`src/rtl/trace_stream_arbiter.sv`:
```
// trace_stream_arbiter: shares one trace format checker between two
// character producers, round-robin, one whole record per grant.
module trace_stream_arbiter #(
  parameter int MAX_LEN = 64,
  parameter int CNT_W = 8
) (
  input  logic             clk,
  input  logic             reset,
  input  logic             s0_valid,
  input  logic [7:0]       s0_char,
  output logic             s0_ready,
  input  logic             s1_valid,
  input  logic [7:0]       s1_char,
  output logic             s1_ready,
  output logic [7:0]       chk_char,
  output logic             chk_fire,
  input  logic [1:0]       chk_format_type,
  output logic             rec_done,
  output logic             rec_owner,
  output logic [1:0]       rec_type,
  output logic             rec_abort,
  output logic [CNT_W-1:0] ok_cnt0,
  output logic [CNT_W-1:0] err_cnt0,
  output logic [CNT_W-1:0] ok_cnt1,
  output logic [CNT_W-1:0] err_cnt1
);

  localparam int LEN_W = $clog2(MAX_LEN + 1);
  localparam logic [LEN_W-1:0] LAST_IDX = LEN_W'(MAX_LEN - 1);
  localparam logic [LEN_W-1:0] LEN_ONE = LEN_W'(1);
  localparam logic [CNT_W-1:0] CNT_ONE = CNT_W'(1);
  localparam logic [7:0] END_CH = 8'h23;

  typedef enum logic [1:0] {
    IDLE,
    XFER,
    RESULT
  } state_t;

  state_t           state;
  logic             owner;
  logic             last_owner;
  logic             aborted;
  logic [LEN_W-1:0] len;

  logic             own_valid;
  logic [7:0]       own_char;
  logic [1:0]       res_type;
  logic             res_ok;

  assign own_valid = owner ? s1_valid : s0_valid;
  assign own_char  = owner ? s1_char : s0_char;

  assign s0_ready = (state == XFER) && !owner;
  assign s1_ready = (state == XFER) && owner;

  // Filler 00 returns the checker to its start state
  assign chk_fire = (state == XFER) && own_valid;
  assign chk_char = chk_fire ? own_char : 8'h00;

  assign res_type = aborted ? 2'b00 : chk_format_type;
  assign res_ok   = (res_type != 2'b00);

  // Grant / transfer / result FSM with registered report and counters
  always_ff @(posedge clk) begin
    if (reset) begin
      state      <= IDLE;
      owner      <= 1'b0;
      last_owner <= 1'b1;
      aborted    <= 1'b0;
      len        <= '0;
      rec_done   <= 1'b0;
      rec_owner  <= 1'b0;
      rec_type   <= 2'b00;
      rec_abort  <= 1'b0;
      ok_cnt0    <= '0;
      err_cnt0   <= '0;
      ok_cnt1    <= '0;
      err_cnt1   <= '0;
    end else begin
      rec_done <= 1'b0;
      unique case (state)
        IDLE: begin
          if (s0_valid || s1_valid) begin
            owner   <= (s0_valid && s1_valid) ? ~last_owner : s1_valid;
            len     <= '0;
            aborted <= 1'b0;
            state   <= XFER;
          end
        end
        XFER: begin
          if (!own_valid) begin
            aborted <= 1'b1;
            state   <= RESULT;
          end else if (own_char == END_CH) begin
            aborted <= 1'b0;
            state   <= RESULT;
          end else if (len == LAST_IDX) begin
            aborted <= 1'b1;
            state   <= RESULT;
          end else begin
            len <= len + LEN_ONE;
          end
        end
        RESULT: begin
          rec_done   <= 1'b1;
          rec_owner  <= owner;
          rec_type   <= res_type;
          rec_abort  <= aborted;
          last_owner <= owner;
          state      <= IDLE;
          unique case (1'b1)
            !owner && res_ok:
              if (ok_cnt0 != '1) ok_cnt0 <= ok_cnt0 + CNT_ONE;
            !owner && !res_ok:
              if (err_cnt0 != '1) err_cnt0 <= err_cnt0 + CNT_ONE;
            owner && res_ok:
              if (ok_cnt1 != '1) ok_cnt1 <= ok_cnt1 + CNT_ONE;
            owner && !res_ok:
              if (err_cnt1 != '1) err_cnt1 <= err_cnt1 + CNT_ONE;
          endcase
        end
        default: state <= IDLE;
      endcase
    end
  end

endmodule

```
`config.mk`:
```
export PLATFORM = ihp-sg13g2
export DESIGN_NAME = trace_stream_arbiter
export DESIGN_NICKNAME = d
export VERILOG_FILES = /design/src/rtl/trace_stream_arbiter.sv
export SDC_FILE = /design/constraint.sdc
export NUM_CORES = 1
export LEC_CHECK = 0
export ABC_AREA = 1
export BUFFER_PORTS_ARGS = -buffer_cell sg13g2_buf_2
export CAP_MARGIN = 20
export CORE_ASPECT_RATIO = 1.4
export CORE_UTILIZATION = 30
export CTS_BUF_LIST = sg13g2_buf_4
export DETAILED_ROUTE_END_ITERATION = 8
export GPL_TIMING_DRIVEN = 0
export PLACE_DENSITY = 0.59
export SYNTH_ARGS = -nofsm -noshare
export SYNTH_HDL_FRONTEND = slang
export SYNTH_SLANG_ARGS = --single-unit
export TNS_END_PERCENT = 100
```
`constraint.sdc`:
```
create_clock -name clk -period 3 [get_ports clk]
set_input_delay 0.45 -clock clk [delete_from_list [all_inputs] [get_ports clk]]
set_output_delay 0.45 -clock clk [all_outputs]
set_load 0.05 [all_outputs]
```
==> metrics, run 1 <==
total negative slack 0 ns; area of the multi-input gates 2060 um2; worst reg-to-reg path cell count 13; drt wl/cell 20.4 um; register area 2400 um2; max-fanout violation count 0; hold buffer count at cts 0; maxcap violations 0; post-synthesis sequential area ratio 0.498; Final setup viols 0; Pleak 620 nW; Netlist Area Pre-Place 4820 um2; Total GRT Usage 0.0522; Crit. End Element primary output; Mean Syn Cell Area 13.8 um2; Filler Cell Count 1050; final hold vios 0; Via Count 2449; H-tree level count 3; Die Footprint 26300 um2; Root Buffer buf_4; ant diodes 0; Min-Delay Path Depth 2; worst skew pair latency 0.23 ns; outcome complete, no violations; clock tree buffer depth 2; Synth cell types 24; CP Max Fanout 8; CP cell instances buf_8 -> buf_1 -> nand2_1 -> o21ai_1 -> nand2_2 -> buf_1 -> nor2b_1 -> buf_2; synth-to-layout area growth 24.8%; Final period util 0.624; Worst Max-Slew Pin Slew 0.239 ns; clk slew on worst S/H paths 0.05 ns; I/O Buffers 68; Initial Util 0.307; clock skew 0.00457 ns; CTS Sinks 49; share of the synthesized area in the top cell type 0.498; fraction of layout cells with a size suffix above 1 0.207; PwrDens 216 nW/um2; Crit path depth 8; first drt pass iteration count 4; grt ovf 0; post-DP HPWL 8.05 mm; Post-CTS Resized 0; CTS Buf Count 9; Required @ worst endpoint 2.55 ns; Setup Crit Path Kind flop to primary output; crit-path most repeated cell buf_1; unrepaired setup endpoints after global routing no; Nets 505; Vias/cell 5.02; cell family contributing the most delay on the critical path buffers and inverters; setup bufs post-CTS 0; I/O Pins 70; vias in the first global route 2439; fin crit period 1.87 ns; Power, Total 1.30 mW; WP buf/inv 4; Starting DRT DRC Count 93; Synth area leader dfrbpq_1; largest net degree at the start of global routing 9; Hold WC Path Type flop to flop; count of pins over their slew limit 0; Max Clock Freq 534 MHz; Syn. warnings 1; cells after synthesis 348; CP max stage delay 0.27 ns; CTS tree built; crit path launch type flop; die extent in x 142 um; core area 15700 um2; slowest CP cell dfrbpq_1; Antenna Nets Post-Route 0; number of synthesized register bits 49; Die Span Y 185 um; Peak supply drop 4390 uV; synth top area cells dfrbpq_1, nand2_1, nor2_1, a21oi_1, inv_1; # DRC 0; relative slew slack 0.905; initial antenna violation count 0; Worst EP arrival 1.42 ns; routability cong. 0.490; num tapcells 0; first-pass GRT wire length 15.4 mm; Rows 39; WL final 9.95 mm
==> synth_stat cells <==
master and count:
dfrbpq_1 49, nor2_2 4, a21oi_1 35, nor2_1 55
o21ai_1 18, buf_4 1, buf_8 2, nor3_1 13
or2_1 1, nor2b_1 8, and2_1 1, buf_1 4
inv_1 39, nand3_1 20, xor2_1 1, nand2_2 9
nand4_1 3, inv_4 1, nand2b_1 5, nor2b_2 3
nand2_1 70, inv_2 4, tiehi 1, xnor2_1 1
==> cell type report <==
cell class                 instances  share of cell area
tie                               49              0.0592
sequential                        49               0.400
clock inverter                     7             0.00634
clock buffer                       9              0.0217
multi-input combinational        247               0.344
timing repair buffer              76               0.112
inverter                          44              0.0420
buffer                             7              0.0151
==> layer usage <==
layer,GRT usage,routed length (um),part of all wire,vias to the layer above
Metal1,-,-,-,1366
Metal2,0.135,5560,0.56,1059
Metal3,0.0798,4310,0.43,24
Metal4,0,76,0.0076,0
Metal5,0,0,0,-
==> worst register-to-register path, stage by stage, from the launching register on <==
cell	delay [ns]
dfrbpq_1	0.27
buf_8	0.12
buf_1	0.17
o21ai_1	0.12
nand2_2	0.06
buf_1	0.16
inv_2	0.06
nand3_1	0.05
buf_4	0.10
buf_1	0.17
nand2_2	0.16
nand2_1	0.06
nand2_1	0.05
nor2_1	0.07
==> metrics by stage <==
step / utilization / hold slack, ns / cells / area (um2) / worst slack [ns]
4_1_cts: 0.382 / 0.305 / 488 / 6010 / 1.11
5_1_grt: 0.382 / 0.325 / 488 / 6010 / 0.945
6_report: 0.382 / 0.300 / 488 / 6010 / 1.13
3_5_place_dp: 0.372 / 0.291 / 472 / 5840 / 1.28
3_3_place_gp: 0.368 / 0.273 / 464 / 5780 / 1.49
2_1_floorplan: - / 0.253 / 396 / 5160 / 1.49
==> placed cells by master (no fill, tap or decap), drive strengths merged <==
cell	netlist	routed
inv	44	51
nor2b	11	11
o21ai	18	18
tiehi	1	49
nand4	3	3
xor2	1	1
dfrbpq	49	49
nand3	20	20
buf	7	92
a21oi	35	35
xnor2	1	1
nor2	59	59
nand2	79	79
nor3	13	13
and2	1	1
or2	1	1
nand2b	5	5
==> registers in the layout, summed over array words and instances (netlist names) <==
signal	cells
ok_cnt1	8
rec_type	2
rec_owner	1
state	2
err_cnt1	8
aborted	1
last_owner	1
owner	1
rec_abort	1
rec_done	1
err_cnt0	8
ok_cnt0	8
len	7
==> path summary, 6_finish.rpt <==
| check | endpoint | startpoint | slack (ns) |
|---|---|---|---|
| worst min-delay path | len[6] | len[6] | 0.30 |
| worst max-delay path | chk_char[0] | owner | 1.13 |
| worst min register to register | len[6] | len[6] | 0.30 |
| worst max register to register | len[6] | owner | 1.27 |
==> logic make-up (layout without fill, tap and decap cells) <==
logic type | Yosys count | in the layout | share of synthesized area
AOI/OAI and AO/OA | 53 | 53 | 0.0998
xor gates and xnor gates | 2 | 2 | 0.00603
and+or+nand+nor | 192 | 192 | 0.323
buffers and inverters | 51 | 143 | 0.0712
other | 1 | 49 | 0.00151
DFF | 49 | 49 | 0.498
==> where the power goes <==
part | total, mW | internal, mW | switching, mW
clock | 0.273 | 0.118 | 0.155
combinational | 0.123 | 0.0382 | 0.0851
sequential | 0.900 | 0.894 | 0.00590
total | 1.30 | 1.05 | 0.246
No activity file was read; power rests on OpenSTA's default activity.
==> run 2: changes to the inputs <==
- clock period: 3 -> 1.9 ns (I/O delays scaled with it)
==> metrics, run 2 (same netlist as run 1, synthesis figures left out) <==
CTS Sinks 49; clk slew on worst S/H paths 0.05 ns; PwrDens 341 nW/um2; area of the multi-input gates 2060 um2; vias in the first global route 2439; GRT busiest layer Metal2; CP max stage delay 0.27 ns; Final setup viols 0; ant diodes 0; Worst EP arrival 1.76 ns; post-DP HPWL 8.05 mm; slowest CP cell dfrbpq_1; fin util 0.383; maxcap violations 0; Required @ worst endpoint 2.01 ns; outcome complete, no violations; clock skew 0.00472 ns; Starting DRT DRC Count 98; Vias/cell 5.01; crit path launch type flop; Die Footprint 26300 um2; Rows 39; fin crit period 1.65 ns; die extent in x 142 um; relative slew slack 0.905; non-filler instance count after layout 488; Total GRT Usage 0.0522; Final period util 0.871; global routing usage on Metal3 0.0798; initial antenna violation count 0; unrepaired setup endpoints after global routing no; max-fanout violation count 0; WL final 9.94 mm; Metal2 Use GR 0.135; drt wl/cell 20.4 um; total negative slack 0 ns; final setup margin 0.246 ns; GR Metal4 Demand/Resource 0; Min-Delay Path Depth 3; Setup Crit Path Kind flop to flop; fraction of layout cells with a size suffix above 1 0.209; Crit. End Element flop; final hold vios 0; # DRC 0; Inst Count DP 472; Antenna Nets Post-Route 0; Worst Max-Slew Pin Slew 0.239 ns; I/O Buffers 68; Filler Cell Count 1050; grt ovf 0; clock tree buffer depth 2; CP Max Fanout 8; Die Span Y 185 um; num tapcells 0; routability cong. 0.490; CTS Buf Count 9; CP cell instances buf_8 -> buf_2 -> o21ai_1 -> nand2_2 -> buf_1 -> inv_2 -> nand3_1 -> buf_4 -> buf_1 -> nand2_2 -> nand2_1 -> nand2_1 -> nor2_1; Initial Util 0.307; Nets 505; hold buffer count at cts 0; I/O Pins 70; Cell Area, Placed 5840 um2; Peak supply drop 6940 uV; most common cell after layout, fill and taps aside nand2_1; Power, Total 2.05 mW; worst reg-to-reg path cell count 13; Via Count 2444; Pleak 620 nW; register area 2400 um2; smallest hold slack 0.246 ns; first-pass GRT wire length 15.4 mm; first drt pass iteration count 4; worst skew pair latency 0.23 ns; H-tree level count 3; core area 15700 um2; largest net degree at the start of global routing 9; synth-to-layout area growth 24.8%; Root Buffer buf_4; CTS tree built; commonest cells after routing, fill and taps aside nand2_1, buf_2, nor2_1, dfrbpq_1, tiehi; Hold WC Path Type primary input to flop; fin area 6010 um2; Post-Place Setup Slack 0.177 ns; Max Clock Freq 605 MHz; count of pins over their slew limit 0
[run 2: worst paths after layout]
| check | startpoint | end | slack, ns |
|---|---|---|---|
| hold / removal | chk_format_type[0] | rec_type[0] | 0.25 |
| setup reg to reg | owner | len[6] | 0.25 |
| hold reg to reg | len[6] | len[6] | 0.30 |
| setup / recovery | owner | len[6] | 0.25 |
[run 2: power breakdown]
part           switching (mW)  internal, mW
logic                   0.134        0.0607
clock network           0.245         0.186
registers             0.00929          1.41
total                   0.388          1.66
[run 2: timing repair]
item | in CTS | in global routing
resized for setup | 0 | 1
setup buffers | 0 | 0
setup endpoints to repair | 0 | 2
[run 2: worst max-delay path: cells and delay by family, from the launching register on]
| family | cells | cell delay, ns |
|---|---|---|
| AO/OA/AOI/OAI | 1 | 0.10 |
| buffers and inverters | 6 | 0.73 |
| flip-flops | 1 | 0.27 |
| AND/OR/NAND/NOR | 6 | 0.45 |
[run 2: cell type report]
| class | instances | share of cell area |
|---|---|---|
| buffer | 7 | 0.0151 |
| clock buffer | 9 | 0.0217 |
| clock inverter | 7 | 0.00634 |
| inverter | 44 | 0.0420 |
| multi-input combinational | 247 | 0.344 |
| sequential | 49 | 0.399 |
| tie | 49 | 0.0592 |
| timing repair buffer | 76 | 0.113 |
[run 2: layer usage]
metal | wire length [um] | up-vias
Metal5 | 0 | -
Metal4 | 67 | 0
Metal3 | 4310 | 24
Metal2 | 5560 | 1054
Metal1 | - | 1366
==> run 3: changes to the inputs <==
- MAX_ROUTING_LAYER: not set -> Metal4
==> metrics, run 3 (same netlist as run 1, synthesis figures left out) <==
Initial Util 0.307; Setup Crit Path Kind flop to flop; relative slew slack 0.904; smallest hold slack 0.248 ns; H-tree level count 3; PwrDens 341 nW/um2; I/O Buffers 68; outcome complete, no violations; post-DP HPWL 8.05 mm; clk slew on worst S/H paths 0.05 ns; WL Metal2 5.59 mm; Critical R2R Launch owner; worst reg-to-reg path cell count 13; Die Footprint 26300 um2; Hold Crit Start chk_format_type[0]; Filler Cell Count 1050; CTS Sinks 49; largest net degree at the start of global routing 9; Routed Metal3 length 4.29 mm; Final period util 0.871; core area 15700 um2; total negative slack 0 ns; initial antenna violation count 0; final hold vios 0; grt ovf 0; die extent in x 142 um; Peak supply drop 6930 uV; Hold WC Path Type primary input to flop; Cell Area, Placed 5840 um2; Antenna Nets Post-Route 0; max-fanout violation count 0; Starting DRT DRC Count 104; CTS tree built; commonest cells after routing, fill and taps aside nand2_1, buf_2, nor2_1, dfrbpq_1, tiehi; CP Max Fanout 8; fraction of layout cells with a size suffix above 1 0.209; Root Buffer buf_4; Total GRT Usage 0.0724; count of pins over their slew limit 0; Crit. End Element flop; crit path launch type flop; clock skew 0.00325 ns; first-pass GRT wire length 15.5 mm; slowest CP cell dfrbpq_1; final setup margin 0.245 ns; r2r setup slk 0.24 ns; CTS Buf Count 9; WL final 9.95 mm; synth-to-layout area growth 24.8%; CP cell instances buf_8 -> buf_2 -> o21ai_1 -> nand2_2 -> buf_1 -> inv_2 -> nand3_1 -> buf_4 -> buf_1 -> nand2_2 -> nand2_1 -> nand2_1 -> nor2_1; Final setup viols 0; Max Clock Freq 604 MHz; hold buffer count at cts 0; Worst EP arrival 1.77 ns; ant diodes 0; # DRC 0; I/O Pins 70; Pleak 620 nW; Nets 505; WHS Endpoint rec_type[0]; r2r endpoint len[6]; Post-Place Setup Slack 0.177 ns; drt wl/cell 20.4 um; num tapcells 0; Worst Max-Slew Pin Slew 0.240 ns; clock tree buffer depth 2; fin util 0.383; unrepaired setup endpoints after global routing no; most common cell after layout, fill and taps aside nand2_1; Rows 39; fin area 6010 um2; Required @ worst endpoint 2.01 ns; Vias/cell 4.99; setup bufs post-CTS 0; Crit. Startpoint owner; Via Count 2436; first drt pass iteration count 4; CP max stage delay 0.27 ns; vias in the first global route 2442; worst skew pair latency 0.23 ns; Die Span Y 185 um; Metal4 wire length 68 um; maxcap violations 0; routability cong. 0.609; Min-Delay Path Depth 3; fin crit period 1.66 ns
[run 3: cell counts in the layout (fill, tap and decap cells not counted)]
Identical to the previous run, type by type.
[run 3: critical path, delay by kind of cell, from the launching register on]
family | cells | cell delay (ns)
AOI/OAI and AO/OA | 1 | 0.10
and+or+nand+nor | 6 | 0.45
DFF | 1 | 0.27
buffers and inverters | 6 | 0.74
[run 3: cell type report]
class	instances	area [um2]	area share
clock buffer	9	131	0.0217
buffer	7	90.7	0.0151
inverter	44	252	0.0420
sequential	49	2400	0.399
multi-input combinational	247	2060	0.344
timing repair buffer	76	677	0.113
clock inverter	7	38.1	0.00634
tie	49	356	0.0592
[run 3: through the flow]
step                      instances  total power, mW
after floorplan                 396             1.57
after CTS                       488             2.06
after detailed placement        472             1.64
after global routing            488             2.12
final                           488             2.05
after global placement          464             1.63
[run 3: report_power, final]
part           switching, mW  internal, mW
Clock                  0.245         0.186
Sequential           0.00928          1.41
Combinational          0.134        0.0607
Total                  0.389          1.66
[run 3: repair_timing]
item,4_1_cts,5_1_grt
endpoints found under the hold margin,0,0
setup endpoints to repair,0,2
gates resized for setup,0,1
[run 3: per-layer routing]
layer | global-route usage | up-vias | part of all wire
Metal4 | 0 | 0 | 0.0068
Metal1 | - | 1366 | -
Metal2 | 0.135 | 1049 | 0.56
Metal5 | - | - | 0
Metal3 | 0.0798 | 21 | 0.43
[run 3: worst max-delay path by stage]
stage	to	slack [ns]
after floorplan	ok_cnt1[0]	0.63
after global placement	aborted	0.62
after detailed placement	len[6]	0.18
after CTS	len[6]	0.15
after global routing	len[6]	0.03
final	len[6]	0.24
